$ cat config.mk
export PLATFORM = ihp-sg13g2
export DESIGN_NAME = tt_um_hoene_shift_out_with_parity
export DESIGN_NICKNAME = d
export VERILOG_FILES = /design/src/rtl/tt_um_hoene_shift_out_with_parity.sv
export SDC_FILE = /design/constraint.sdc
export NUM_CORES = 1
export LEC_CHECK = 0
export BUFFER_PORTS_ARGS = -buffer_cell sg13g2_buf_2
export CAP_MARGIN = 25
export CORE_MARGIN = 25
export CORE_UTILIZATION = 40
export CTS_BUF_LIST = sg13g2_buf_8
export DETAILED_ROUTE_END_ITERATION = 6
export RECOVER_POWER = 50
export SYNTH_ARGS = -nofsm -noshare
export SYNTH_HDL_FRONTEND = slang
export SYNTH_SLANG_ARGS = --single-unit
export TNS_END_PERCENT = 10
$ cat constraint.sdc
create_clock -name clk -period 1.2 [get_ports clk]
set_input_delay 0.12 -clock clk [delete_from_list [all_inputs] [get_ports clk]]
set_output_delay 0.12 -clock clk [all_outputs]
set_load 0.1 [all_outputs]
$ cat src/rtl/tt_um_hoene_shift_out_with_parity.sv
// rtl/tt_um_hoene_shift_out_with_parity.sv - serial frame transmitter with parity for the LED chain
//
// Sends one 32-bit frame {parity, tx_use, tx_data[29:0]} LSB first on an
// out_data/out_clock pair. The receiver samples out_data on the rising edge
// of out_clock.
//
// Ports:
//   clk, rst_n          clock, asynchronous active-low reset
//   tx_data[29:0]       payload (frame bits 29:0)
//   tx_use              use flag (frame bit 30)
//   tx_valid/tx_ready   accept handshake, taken only in IDLE
//   out_data, out_clock serial data and strobe
//   busy                high while not IDLE
//   done                one-cycle pulse on the first IDLE cycle after a frame
//
// Parameters: CLK_DIV (strobe half-period, 1..255), GAP_CYCLES (idle gap after a frame).
// Build option: define SHIFT_OUT_ODD_PARITY_EN for odd parity (default even).

module tt_um_hoene_shift_out_with_parity #(
  parameter int CLK_DIV    = 4,
  parameter int GAP_CYCLES = 8
) (
  input  logic        clk,
  input  logic        rst_n,
  input  logic [29:0] tx_data,
  input  logic        tx_use,
  input  logic        tx_valid,
  output logic        tx_ready,
  output logic        out_data,
  output logic        out_clock,
  output logic        busy,
  output logic        done
);

  localparam int GW = (GAP_CYCLES > 0) ? $clog2(GAP_CYCLES + 1) : 1;
  localparam logic [7:0]    DIV_LAST = 8'(CLK_DIV - 1);
  localparam logic [GW-1:0] GAP_LAST = GW'((GAP_CYCLES > 0) ? GAP_CYCLES - 1 : 0);

  typedef enum logic [1:0] {S_IDLE, S_LOW, S_HIGH, S_GAP} state_t;

  state_t        state, state_n;
  logic [7:0]    div_cnt, div_cnt_n;
  logic [4:0]    bit_idx, bit_idx_n;
  logic [GW-1:0] gap_cnt, gap_cnt_n;
  logic [31:0]   shift_reg, shift_reg_n;
  logic          tx_ready_n, out_data_n, out_clock_n, busy_n, done_n;

  logic          parity;
  logic [31:0]   frame;

`ifdef SHIFT_OUT_ODD_PARITY_EN
  assign parity = ~(^{tx_use, tx_data});
`else
  assign parity = ^{tx_use, tx_data};
`endif
  assign frame = {parity, tx_use, tx_data};

  always_ff @(posedge clk or negedge rst_n) begin
    if (!rst_n) begin
      state     <= S_IDLE;
      div_cnt   <= '0;
      bit_idx   <= '0;
      gap_cnt   <= '0;
      shift_reg <= '0;
      tx_ready  <= 1'b1;
      out_data  <= 1'b0;
      out_clock <= 1'b0;
      busy      <= 1'b0;
      done      <= 1'b0;
    end else begin
      state     <= state_n;
      div_cnt   <= div_cnt_n;
      bit_idx   <= bit_idx_n;
      gap_cnt   <= gap_cnt_n;
      shift_reg <= shift_reg_n;
      tx_ready  <= tx_ready_n;
      out_data  <= out_data_n;
      out_clock <= out_clock_n;
      busy      <= busy_n;
      done      <= done_n;
    end
  end

  // Outputs are computed here as next-cycle values and registered above,
  // so every output pin comes straight from a flop.
  always_comb begin
    state_n     = state;
    div_cnt_n   = div_cnt;
    bit_idx_n   = bit_idx;
    gap_cnt_n   = gap_cnt;
    shift_reg_n = shift_reg;
    tx_ready_n  = tx_ready;
    out_data_n  = out_data;
    out_clock_n = out_clock;
    busy_n      = busy;
    done_n      = 1'b0;

    case (state)
      S_IDLE: begin
        if (tx_valid) begin
          state_n     = S_LOW;
          shift_reg_n = frame;
          out_data_n  = frame[0];
          out_clock_n = 1'b0;
          div_cnt_n   = '0;
          bit_idx_n   = '0;
          tx_ready_n  = 1'b0;
          busy_n      = 1'b1;
        end
      end

      S_LOW: begin
        if (div_cnt == DIV_LAST) begin
          state_n     = S_HIGH;
          div_cnt_n   = '0;
          out_clock_n = 1'b1;
        end else begin
          div_cnt_n = div_cnt + 8'd1;
        end
      end

      S_HIGH: begin
        if (div_cnt == DIV_LAST) begin
          div_cnt_n   = '0;
          out_clock_n = 1'b0;
          if (bit_idx != 5'd31) begin
            // Next bit appears together with the strobe's falling edge.
            state_n     = S_LOW;
            bit_idx_n   = bit_idx + 5'd1;
            shift_reg_n = {1'b0, shift_reg[31:1]};
            out_data_n  = shift_reg[1];
          end else begin
            shift_reg_n = '0;
            out_data_n  = 1'b0;
            bit_idx_n   = '0;
            if (GAP_CYCLES == 0) begin
              state_n    = S_IDLE;
              tx_ready_n = 1'b1;
              busy_n     = 1'b0;
              done_n     = 1'b1;
            end else begin
              state_n   = S_GAP;
              gap_cnt_n = '0;
            end
          end
        end else begin
          div_cnt_n = div_cnt + 8'd1;
        end
      end

      S_GAP: begin
        if (gap_cnt == GAP_LAST) begin
          state_n    = S_IDLE;
          gap_cnt_n  = '0;
          tx_ready_n = 1'b1;
          busy_n     = 1'b0;
          done_n     = 1'b1;
        end else begin
          gap_cnt_n = gap_cnt + GW'(1);
        end
      end

      default: begin
        state_n = S_IDLE;
      end
    endcase
  end

endmodule

Yosys cells after proc, flatten, opt, wreduce, memory -nomap -nowiden

Index checks and enable logic that the tools add are counted.

Word-level logic and storage cells: 74
Output and inout bits: 5
Bits of input ports: 34
Flip-flop bits (word level): 56

Eq/ne operators: 11
Multiplexer cells: 36
Reductions and logical operators: 14
Add/subtract/negate cells: 3

Operator list:

| cell                                                                   | number |
|---|---|
| 32-bit 2-to-1 mux                                                      | 2 |
| 32-bit one-hot mux with 2 select lines                                 | 1 |
| 31-bit 2-to-1 mux                                                      | 1 |
| 31-bit XOR reduction                                                   | 1 |
| 8-bit 2-to-1 mux                                                       | 2 |
| 8-bit one-hot mux with 2 select lines                                  | 1 |
| 5-bit 2-to-1 mux                                                       | 3 |
| 4-bit 2-to-1 mux                                                       | 3 |
| 1-bit 2-to-1 mux                                                       | 11 |
| 2-bit 2-to-1 mux                                                       | 5 |
| 2-bit inequality test (second input constant)                          | 5 |
| 5-bit one-hot mux with 2 select lines                                  | 1 |
| 3-bit AND reduction                                                    | 3 |
| 8-bit by 1-bit adder with 8-bit output (second input constant)         | 1 |
| 8-bit by 2-bit equality test with 1-bit output (second input constant) | 1 |
| 2-bit one-hot mux with 4 select lines                                  | 1 |
| 4-bit one-hot mux with 2 select lines                                  | 1 |
| 4-bit AND reduction                                                    | 2 |
| 2-bit nonzero test                                                     | 4 |
| 1-bit one-hot mux with 2 select lines                                  | 3 |
| 5-bit by 1-bit adder with 5-bit output (second input constant)         | 1 |
| 5-bit inequality test (second input constant)                          | 1 |
| 4-bit by 1-bit adder with 4-bit output (second input constant)         | 1 |
| 2-bit equality test (second input constant)                            | 2 |
| other kinds (7)                                                        | 7 |

Longest topological paths before layout

Gate-level depths: netlist (run 1).

Depth in word-level cells: 4
Depth in mapped cells: 9
Depth with buffers taken out: 6

Worst setup path after synthesis (run 1)

Ideal clock, no wire load.

Path type: register to register
Start point: reg div_cnt[5]
End point: reg shift_reg[10]
Cell stages (with the launch flop): 9
Required time: 1.082 ns
Slack: 0.019 ns
Setup time: 0.118 ns
Path buffers: 2
Data arrival time: 1.063 ns
Period minus slack after synthesis: 1.181 ns
Cell sequence: dfrbpq_1 or4_1 nor4_2 nand2_2 nor2b_2 buf_4 buf_8 a22oi_1 nand2_1

Cells in the longest elaborated chain, start to end: 3

Ends and longest elaborated chain:

| element                                        | line | RTL |
|---|---|---|
| start, declared                                | 42   | `logic [7:0] div_cnt, div_cnt_n;` |
| start signal, assigned                         | 72   | `div_cnt <= div_cnt_n;` |
| 8-bit by 2-bit equality test with 1-bit output | 123  | `if (div_cnt == DIV_LAST) begin` |
| 2-bit inequality test (no source line)         | --   |  |
| 3-bit AND reduction (no source line)           | --   |  |
| end signal, assigned                           | 75   | `shift_reg <= shift_reg_n;` |
| end, declared                                  | 45   | `logic [31:0] shift_reg, shift_reg_n;` |

No other way between the ends.
A chain may end at the register's enable or synchronous reset.

Worst setup path in the final report (run 1)

Start point: reg div_cnt[4]
End point: reg shift_reg[20]

The elaborated chain is that of the path after synthesis.

==> flow_summary_export.csv, run 1 <==
group,metric,value,unit
status,status,"finished with violations",
status,violations,"setup timing",
critical_path,cp_max_fo,8,
cells_and_area,final_cell_mix,"nand2_1 (74), dfrbpq_1 (54), buf_1 (48), buf_2 (44), a22oi_1 (35)",
critical_path,cp_data_arrival_time,1.29,ns
logic_synthesis,muxShareOfSynthArea,0.684,%
clock_network,cts_tree,"done",
hold_path,holdPathStages,3,
hold_path,hold_path_class,"in2reg",
drt,postRouteAntennaNets,0,
drt,drt-initial-drc-count,154,
floorplanning,dieHeight,165,µm
clock_network,cts.sinks,55,
logic_synthesis,synth-seq-area-share,50.8,%
sta,relSlewSlack,90.7,%
sta,drv_slew,0,
clock_network,cts_inserted_buffers,9,
critical_path,r2r-end,"shift_reg[20]$_DFFE_PN0P_",
logic_synthesis,ys_types,30,
grt,grt_antenna_before_repair,0,
grt,grt_pass1_wl,16100,µm
drt,via_count,2566,
logic_synthesis,synth-seq-cells,55,
logic_synthesis,synth_compound_area_share,15.9,%
floorplanning,die_w,165,µm
floorplanning,coreArea,0.0130,mm²
logic_synthesis,netlist_instances,327,
sta,rsz0062_at_grt,"yes",
critical_path,worstPathCellList,"or4_1 > or4_1 > a21oi_2 > nand2_2 > buf_4 > buf_8 > nand2_1 > nand2_1",
power,leakagePower,453,nW
critical_path,startpoint,"div_cnt[4]$_DFFE_PN0P_",
floorplanning,initial_core_util,40.8,%
sta,fmax,811,MHz
clock_network,clk_latency,0.17,ns
sta,period_needed,1.23,ns
critical_path,start_kind,"register",
grt,grt_pass1_vias,2572,
hold_path,whs_endpoint,"shift_reg[1]$_DFFE_PN0P_",
cells_and_area,nNetsFinal,457,
clock_network,cts_root_buf,"buf_8",
sta,setup_viol,32,
drt,routed_wl,10000,µm
power,power_density,583,mW/mm²
critical_path,cpPeakStageDelay,0.24,ns
flow_run,max-cap-violations,0,
logic_synthesis,syn_area,0.00531,mm²
sta,tns,-0.517,ns
place,dp_hpwl,7880,µm
logic_synthesis,synth_xor_area_share,8.21,%
floorplanning,io_pins,39,
drt,drtPass1Iterations,4,
clock_network,cts_max_path_buffers,2,
logic_synthesis,synth_warnings,1,
sta,setup_ws,-0.0323,ns
critical_path,reg2reg_from,"div_cnt[4]$_DFFE_PN0P_",
grt,overflow,0,
sta,drv_fanout,0,
cells_and_area,nFillCells,771,
critical_path,critPathRequiredTime,1.25,ns
logic_synthesis,postSynthAreaPerCell,16.2,µm²
floorplanning,nWellTaps,0,
power,ir_worst_vdd,0.00806,V
clock_network,clkTransAtPathRegs,0.03,ns
critical_path,r2r_cells,8,
drt,drc,0,
logic_synthesis,synth_comb_area_leader,"simple AND/OR/NAND/NOR gates",
hold_path,hold_start,"tx_data[1]",
sta,fin_hold_ws,0.152,ns
critical_path,path_class,"reg2reg",
critical_path,end_kind,"register",
critical_path,worst_path_max_delay_cell,"or4_1",
drt,viasPerCell,6.08,
cells_and_area,antennaDiodeCount,0,
logic_synthesis,synth_simple_gate_area_share,20.0,%
clock_network,htreeDepth,3,
cells_and_area,drive_gt1_share,16.1,%
place,finalWeightedCongestion,0.500,
sta,hold_viol_final,0,
cells_and_area,synthToLayoutAreaGrowth,18.2,%
sta,fin_crit_sh,103,%
critical_path,r2r_setup_slack,-0.03,ns
cells_and_area,largest_reg_flops,31,
sta,finalClockSkew,0.00438,ns
sta,worstMarginPinSlew,0.232,ns
floorplanning,row_count,30,
place,portBuffers,38,
grt,grt_start_max_net_pins,9,
logic_synthesis,synth_nets,361,
floorplanning,die_area,0.0273,mm²
drt,drt-wirelength-per-cell,23.8,µm
cells_and_area,final_common_cell,"nand2_1",
grt,grt_usage,5.15,%
==> power by group <==
group	total (mW)	switching, mW	internal, mW
logic	0.241	0.123	0.118
clock network	0.989	0.434	0.555
registers	2.43	0	2.43
total	3.66	0.557	3.10
==> cells by family (layout without fill, tap and decap cells) <==
logic type	after synthesis	in the layout
buffers and inverters	29	124
AO/OA/AOI/OAI	81	81
flip-flops	55	55
multiplexers	2	2
AND/OR/NAND/NOR	130	130
XOR/XNOR	30	30
==> final cells by class <==
cell class	count	area, µm²	area share [%]
Sequential cell	55	2700	43.0
Multi-Input combinational cell	243	2380	38.0
Timing Repair Buffer	100	900	14.3
Clock buffer	9	212	3.38
Inverter	14	76.2	1.21
Clock inverter	1	5.44	0.0868
==> worst max-delay path by stage <==
| stage | endpoint | slack, ns | cells past startpoint |
|---|---|---|---|
| 5_1_grt | shift_reg[18]$_DFFE_PN0P_ | -0.12 | 7 |
| 6_report | shift_reg[20]$_DFFE_PN0P_ | -0.03 | 8 |
| 3_5_place_dp | shift_reg[5]$_DFFE_PN0P_ | -0.03 | 7 |
| 4_1_cts | bit_idx[3]$_DFFE_PN0P_ | -0.03 | 7 |
| 3_3_place_gp | shift_reg[5]$_DFFE_PN0P_ | -0.001 | 7 |
| 2_1_floorplan | shift_reg[10]$_DFFE_PN0P_ | 0.02 | 8 |
==> synth_stat cells <==
cell       n  area share (%)
nand2b_1   2            0.34
xor2_1     5             1.4
nand3_1    8             1.4
a221oi_1   7             1.9
a21oi_2    1            0.27
buf_2      3            0.51
o21ai_1   31             5.3
nor4_2     1            0.41
nor2b_1    3            0.51
nand3b_1   1            0.24
xnor2_1   25             6.8
and2_1     7             1.2
buf_1      9             1.2
inv_1     14             1.4
nand2_1   74              10
or2_1      2            0.34
a21o_1     1            0.24
a22oi_1   35             7.2
dfrbpq_1  55              51
and4_1     3            0.82
mux2_1     2            0.68
a21oi_1    6             1.0
nand4_1    1            0.21
buf_8      2            0.89
nand2_2    2            0.41
or4_1      2            0.55
nor2b_2    1            0.24
buf_4      1            0.27
nor2_1    19             2.6
nor3_1     4            0.68
==> metrics by stage <==
step | util (%) | worst slack (ns) | instance area, µm² | cells | total power, mW
after global routing | 48.2 | -0.120 | 6270 | 422 | 3.76
after global placement | 46.0 | -0.00119 | 5980 | 404 | 2.69
final | 48.2 | -0.0323 | 6270 | 422 | 3.66
after floorplan | - | 0.0192 | 5310 | 327 | 2.58
after CTS | 47.9 | -0.0253 | 6240 | 418 | 3.68
after detailed placement | 46.0 | -0.0325 | 5980 | 404 | 2.69
==> what timing repair did <==
| action | 4_1_cts | 5_1_grt |
|---|---|---|
| hold buffers | 0 | 0 |
| setup endpoints to repair | 32 | 40 |
| hold endpoints to repair | 0 | 0 |
| pin swaps | 0 | 3 |
| setup buffers | 4 | 4 |
| gates resized for setup | 2 | 3 |
==> per-layer routing <==
metal | up-vias | GRT usage [%] | wire [µm]
Metal1 | 1370 | - | -
Metal5 | - | 0 | 24
Metal4 | 4 | 0 | 216
Metal3 | 47 | 8.12 | 4420
Metal2 | 1145 | 13.1 | 5380
==> worst max-delay path, delay by kind of cell (launching register included) <==
family / cells / cell delay (ns)
flip-flops: 1 / 0.18
buffers and inverters: 2 / 0.21
AND/OR/NAND/NOR: 5 / 0.62
AO/OA/AOI/OAI: 1 / 0.10
(Power assumes the default switching activity.)
==> inputs of run 2 (changes only) <==
--- a/config.mk
+++ b/config.mk
@@ -6,12 +6,12 @@
 export NUM_CORES = 1
 export LEC_CHECK = 0
 export BUFFER_PORTS_ARGS = -buffer_cell sg13g2_buf_2
-export CAP_MARGIN = 25
+export CAP_MARGIN = 40
 export CORE_MARGIN = 25
 export CORE_UTILIZATION = 40
 export CTS_BUF_LIST = sg13g2_buf_8
 export DETAILED_ROUTE_END_ITERATION = 6
-export RECOVER_POWER = 50
+export RECOVER_POWER = 25
 export SYNTH_ARGS = -nofsm -noshare
 export SYNTH_HDL_FRONTEND = slang
 export SYNTH_SLANG_ARGS = --single-unit
==> run 2 against run 1 <==
Compared with the run above:
- the run still ends with setup timing unresolved
- fmax is essentially flat
- final area barely moved
- sequential share of layout area barely moved
- clock power barely moved
- non-clock buffer count stayed put
- critical endpoint unchanged
- largest cell class unchanged
==> flow_summary_export.csv, run 2 (synthesized netlist as in run 1, its figures left out) <==
group,metric,value,unit
sta,rsz0062_at_grt,"yes",
cells_and_area,final_cell_mix,"nand2_1 (74), dfrbpq_1 (54), buf_1 (47), buf_2 (45), a22oi_1 (35)",
critical_path,startpoint,"div_cnt[4]$_DFFE_PN0P_",
place,dpl_cell_area,0.00598,mm²
grt,grt_pass1_wl,16100,µm
sta,fin_crit_sh,103,%
clock_network,cts_root_buf,"buf_8",
floorplanning,dieHeight,165,µm
critical_path,r2r-end,"shift_reg[20]$_DFFE_PN0P_",
floorplanning,nWellTaps,0,
floorplanning,io_pins,39,
grt,grt_start_max_net_pins,9,
drt,drt-wirelength-per-cell,23.8,µm
drt,drt-initial-drc-count,154,
critical_path,cp_max_fo,8,
hold_path,whs_endpoint,"shift_reg[1]$_DFFE_PN0P_",
sta,setup_ws,-0.0327,ns
hold_path,hold_path_class,"in2reg",
floorplanning,initial_core_util,40.8,%
power,power_density,583,mW/mm²
critical_path,r2r_setup_slack,-0.03,ns
grt,grt_pass1_vias,2572,
clock_network,cts.sinks,55,
critical_path,path_class,"reg2reg",
sta,relSlewSlack,90.7,%
place,finalWeightedCongestion,0.500,
cells_and_area,largest_reg_flops,31,
clock_network,htreeDepth,3,
sta,setup_viol,32,
cells_and_area,synthToLayoutAreaGrowth,18.3,%
power,ir_worst_vdd,0.00806,V
cells_and_area,final_cells,422,
floorplanning,row_count,30,
sta,fmax,811,MHz
drt,metal2Wirelength,5380,µm
clock_network,clkTransAtPathRegs,0.03,ns
critical_path,worst_path_max_delay_cell,"or4_1",
drt,drtPass1Iterations,4,
flow_run,max-cap-violations,0,
cells_and_area,nNetsFinal,457,
grt,overflow,0,
sta,period_needed,1.23,ns
clock_network,cts_inserted_buffers,9,
critical_path,reg2reg_from,"div_cnt[4]$_DFFE_PN0P_",
sta,hold_viol_final,0,
critical_path,cpPeakStageDelay,0.24,ns
place,place_inst,404,
sta,drv_fanout,0,
power,power,3.66,mW
status,status,"finished with violations",
place,pre_cts_ws,-0.0325,ns
floorplanning,die_area,0.0273,mm²
critical_path,worstPathCellList,"or4_1 > or4_1 > a21oi_2 > nand2_2 > buf_4 > buf_8 > nand2_1 > nand2_1",
drt,via_count,2560,
grt,grt_usage,5.15,%
sta,finalClockSkew,0.00438,ns
clock_network,cts_max_path_buffers,2,
floorplanning,die_w,165,µm
drt,routed_wl,10000,µm
clock_network,cts_tree,"done",
drt,viasPerCell,6.07,
drt,postRouteAntennaNets,0,
cells_and_area,design_area,0.00627,mm²
cells_and_area,final_common_cell,"nand2_1",
status,violations,"setup timing",
drt,drc,0,
hold_path,hold_start,"tx_data[1]",
critical_path,r2r_cells,8,
place,portBuffers,38,
clock_network,clk_latency,0.17,ns
critical_path,end_kind,"register",
power,leakagePower,453,nW
critical_path,cp_data_arrival_time,1.29,ns
cells_and_area,antennaDiodeCount,0,
cells_and_area,drive_gt1_share,16.4,%
grt,grt_antenna_before_repair,0,
drt,wl_metal4,221,µm
floorplanning,coreArea,0.0130,mm²
drt,route.metal3.wl,4430,µm
critical_path,start_kind,"register",
place,dp_hpwl,7880,µm
sta,drv_slew,0,
sta,worstMarginPinSlew,0.232,ns
hold_path,holdPathStages,3,
critical_path,critPathRequiredTime,1.25,ns
run 2: cell count changes in the layout (fill, tap and decap cells not counted):
| cell | before | now |
|---|---|---|
| buf_1 | 48 | 47 |
| buf_2 | 44 | 45 |
run 2: layout make-up:
cell class,count,area [µm²]
clock buffer,9,212
clock inverter,1,5.44
fill,770,6740
inverter,14,76.2
multi-input combinational,243,2380
sequential,55,2700
timing repair buffer,100,902
run 2: worst max path at each step:
stage	depth (start not counted)	slack, ns	to
floorplan	8	0.02	shift_reg[10]$_DFFE_PN0P_
global placement	7	-0.001	shift_reg[5]$_DFFE_PN0P_
detailed placement	7	-0.03	shift_reg[5]$_DFFE_PN0P_
CTS	7	-0.03	bit_idx[3]$_DFFE_PN0P_
global route	7	-0.12	shift_reg[18]$_DFFE_PN0P_
finish	8	-0.03	shift_reg[20]$_DFFE_PN0P_
run 2: per-layer routing:
| layer | part of all wire, % | vias to the layer above | global-route usage, % |
|---|---|---|---|
| Metal1 | - | 1370 | - |
| Metal2 | 54 | 1141 | 13.1 |
| Metal3 | 44 | 47 | 8.12 |
| Metal4 | 2.2 | 2 | 0 |
| Metal5 | 0.040 | - | 0 |
run 2: what timing repair did:
action                     in CTS  in global routing
hold endpoints to repair        0                  0
pin swaps                       0                  3
setup buffers                   4                  4
hold buffers                    0                  0
gates resized for setup         2                  3
setup endpoints to repair      32                 40
run 2: metrics by stage:
stage          util, %  hold WS (ns)  TNS [ns]
3_5_place_dp      46.0         0.275    -0.385
6_report          48.2         0.151    -0.499
2_1_floorplan        -         0.217         0
5_1_grt           48.2         0.142     -3.50
3_3_place_gp      46.0         0.271  -0.00119
4_1_cts           47.9         0.140    -0.294
run 2: critical path: cells and delay by family (launching register included):
kind / cells / cell delay [ns]
and+or+nand+nor: 5 / 0.62
buffers and inverters: 2 / 0.21
DFF: 1 / 0.18
AOI/OAI and AO/OA: 1 / 0.10
run 2: power breakdown:
group / total, mW / switching, mW / internal [mW]
logic: 0.242 / 0.123 / 0.118
registers: 2.43 / 0 / 2.43
clock network: 0.989 / 0.434 / 0.555
==> inputs of run 3 (changes only) <==
--- a/config.mk
+++ b/config.mk
@@ -5,13 +5,16 @@
 export SDC_FILE = /design/constraint.sdc
 export NUM_CORES = 1
 export LEC_CHECK = 0
+export ABC_AREA = 1
 export BUFFER_PORTS_ARGS = -buffer_cell sg13g2_buf_2
 export CAP_MARGIN = 40
 export CORE_MARGIN = 25
 export CORE_UTILIZATION = 40
 export CTS_BUF_LIST = sg13g2_buf_8
 export DETAILED_ROUTE_END_ITERATION = 6
+export MAX_ROUTING_LAYER = Metal4
 export RECOVER_POWER = 25
+export SKIP_LAST_GASP = 1
 export SYNTH_ARGS = -nofsm -noshare
 export SYNTH_HDL_FRONTEND = slang
 export SYNTH_SLANG_ARGS = --single-unit
==> run 3 against run 2 <==
Compared with the run above:
- the run now ends clean
- largest cell class unchanged
- highest routed layer is now Metal4
- wire length up 0.90%
- synthesized cell count rose by 8.9%
- global-route usage rose by 1.6 points
==> flow_summary_export.csv, run 3 <==
group,metric,value,unit
critical_path,cp_max_fo,8,
clock_network,cts_root_buf,"buf_8",
logic_synthesis,postSynthAreaPerCell,15.4,µm²
clock_network,clkTransAtPathRegs,0.03,ns
power,p_seq_share,49.3,%
logic_synthesis,synth_warnings,1,
clock_network,cts.sinks,55,
logic_synthesis,synthTopCellsByCount,"nand2_1 (80), dfrbpq_1 (55), o21ai_1 (40), a22oi_1 (31), xnor2_1 (30)",
clock_network,cts_inserted_buffers,9,
clock_network,htreeDepth,3,
logic_synthesis,yosys_most_used_dff,"dfrbpq_1",
power,power.internal,5.31,mW
floorplanning,die_w,167,µm
drt,viasPerCell,5.83,
floorplanning,nWellTaps,0,
cells_and_area,final_util,49.1,%
logic_synthesis,ys_top_cells_by_area,"dfrbpq_1 (49%), nand2_1 (11%), xnor2_1 (8.0%)",
logic_synthesis,synth_xor_area_share,10.9,%
sta,period_needed,1.17,ns
power,leakagePower,452,nW
sta,finalClockSkew,0.00373,ns
drt,postRouteAntennaNets,0,
power,p_clk_share,13.0,%
status,status,"finished, final reports clean",
sta,drv_fanout,0,
clock_network,cts_tree,"done",
critical_path,path_class,"reg2reg",
floorplanning,dieHeight,167,µm
place,finalWeightedCongestion,0.592,
drt,route.metal3.wl,4280,µm
power,p_sw,2.28,mW
drt,wl_metal4,110,µm
logic_synthesis,synth_simple_gate_area_share,18.8,%
logic_synthesis,syn_area,0.00547,mm²
critical_path,start_kind,"register",
place,dp_hpwl,7920,µm
sta,setup_viol,0,
floorplanning,io_pins,39,
flow_run,max-cap-violations,0,
clock_network,clk_latency,0.18,ns
cells_and_area,nNetsFinal,480,
floorplanning,die_area,0.0279,mm²
sta,drv_slew,0,
grt,grt_start_max_net_pins,9,
grt,grt_pass1_wl,15900,µm
cells_and_area,nFillCells,786,
logic_synthesis,netlist.area_leader.share,49.3,%
floorplanning,coreArea,0.0132,mm²
drt,drt-wirelength-per-cell,22.8,µm
clock_network,cts_max_path_buffers,2,
drt,drc,0,
critical_path,cp_data_arrival_time,1.21,ns
cells_and_area,drive_gt1_share,20.0,%
logic_synthesis,synth_nets,390,
power,power_density,1170,mW/mm²
sta,fin_crit_sh,97.3,%
grt,grt_pass1_vias,2692,
logic_synthesis,yosysMostFrequentCell,"nand2_1",
cells_and_area,final_common_cell,"nand2_1",
drt,metal2Wirelength,5740,µm
floorplanning,initial_core_util,41.5,%
sta,tns,0,ns
floorplanning,row_count,30,
grt,grt_antenna_before_repair,0,
power,switching_share,30.0,%
logic_synthesis,ys_types,24,
power,p_comb_share,37.7,%
place,pre_cts_ws,0.0182,ns
grt,grt_usage,6.76,%
hold_path,hold_path_class,"in2reg",
sta,rsz0062_at_grt,"yes",
drt,via_count,2596,
cells_and_area,antennaDiodeCount,0,
drt,drt-initial-drc-count,115,
grt,overflow,0,
drt,drtPass1Iterations,4,
drt,routed_wl,10100,µm
logic_synthesis,synth-seq-area-share,49.3,%
cells_and_area,final_cell_mix,"nand2_1 (80), dfrbpq_1 (51), buf_2 (50), o21ai_1 (40)",
logic_synthesis,synth_comb_area_leader,"simple AND/OR/NAND/NOR gates",
logic_synthesis,yosysTopAreaCell,"dfrbpq_1",
cells_and_area,synthToLayoutAreaGrowth,18.3,%
sta,relSlewSlack,91.1,%
logic_synthesis,synth-seq-cells,55,
logic_synthesis,netlist_instances,356,
power,power,7.59,mW
place,portBuffers,38,
sta,hold_viol_final,0,
sta,setup_ws,0.0325,ns
sta,worstMarginPinSlew,0.224,ns
logic_synthesis,muxShareOfSynthArea,0,%
cells_and_area,largest_reg_flops,31,
logic_synthesis,synth_compound_area_share,15.4,%
power,ir_worst_vdd,0.0187,V
critical_path,end_kind,"register",
sta,fmax,857,MHz
critical_path,critPathRequiredTime,1.25,ns
-- run 3: repair_timing --
item / 4_1_cts / 5_1_grt
resized for setup: 0 / 29
hold buffers: 0 / 0
setup endpoints to repair: 0 / 47
setup buffers: 0 / 7
-- run 3: through the flow --
step | area (µm²) | std cells | hold WS (ns)
after floorplan | 5470 | 356 | 0.217
after global placement | 6090 | 428 | 0.277
after detailed placement | 6090 | 428 | 0.278
after CTS | 6310 | 438 | 0.166
after global routing | 6470 | 445 | 0.161
final | 6470 | 445 | 0.180
-- run 3: cells by family (layout without fill, tap and decap cells) --
| kind of cell | after synthesis | in the layout |
|---|---|---|
| and+or+nand+nor | 132 | 132 |
| AOI/OAI and AO/OA | 87 | 87 |
| DFF | 55 | 55 |
| xor gates and xnor gates | 41 | 41 |
| buffers and inverters | 41 | 130 |
-- run 3: area by class of cell --
type / count / area (µm²) / area share (%)
clock buffer: 9 / 212 / 3.28
clock inverter: 1 / 5.44 / 0.0841
inverter: 28 / 163 / 2.52
multi-input combinational: 260 / 2490 / 38.4
sequential: 55 / 2700 / 41.8
timing repair buffer: 92 / 902 / 13.9
-- run 3: layer usage --
metal / vias to the layer above / track usage (%) / part of all wire [%]
Metal1: 1406 / - / -
Metal2: 1159 / 12.3 / 57
Metal3: 31 / 7.70 / 42
Metal4: 0 / 0 / 1.1
Metal5: - / - / 0
-- run 3: worst paths after layout --
| check | from | end | depth (start not counted) | slack, ns |
|---|---|---|---|---|
| worst max register to register | div_cnt[0]$_DFFE_PN0P_ | shift_reg[16]$_DFFE_PN0P_ | 10 | 0.03 |
| min in group asynchronous | rst_n | shift_reg[31]$_DFFE_PN0P_ | 1 | 0.29 |
| worst min-delay path | tx_data[1] | shift_reg[1]$_DFFE_PN0P_ | 3 | 0.18 |
| worst max-delay path | div_cnt[0]$_DFFE_PN0P_ | shift_reg[16]$_DFFE_PN0P_ | 10 | 0.03 |
| worst min register to register | out_data$_DFFE_PN0P_ | out_data$_DFFE_PN0P_ | 2 | 0.28 |
| max in group asynchronous | rst_n | bit_idx[1]$_DFFE_PN0P_ | 3 | 0.51 |
-- run 3: power by group through the flow --
| stage | clock network (mW) | logic, mW | registers, mW |
|---|---|---|---|
| after global placement | 0 | 2.44 | 3.75 |
| after global routing | 1.07 | 3.18 | 3.80 |
| after CTS | 1.01 | 2.52 | 3.74 |
| final | 0.985 | 2.86 | 3.74 |
| after floorplan | 0 | 1.69 | 3.82 |
| after detailed placement | 0 | 2.51 | 3.76 |
-- run 3: worst max-delay path, stage by stage, from the launching register on --
cell and delay, ns:
dfrbpq_2 0.19, nand2_2 0.07, inv_2 0.04, nand3_1 0.08
nor2_2 0.10, o21ai_1 0.12, nor2_2 0.11, inv_4 0.06
buf_8 0.09, buf_4 0.09, o21ai_1 0.09
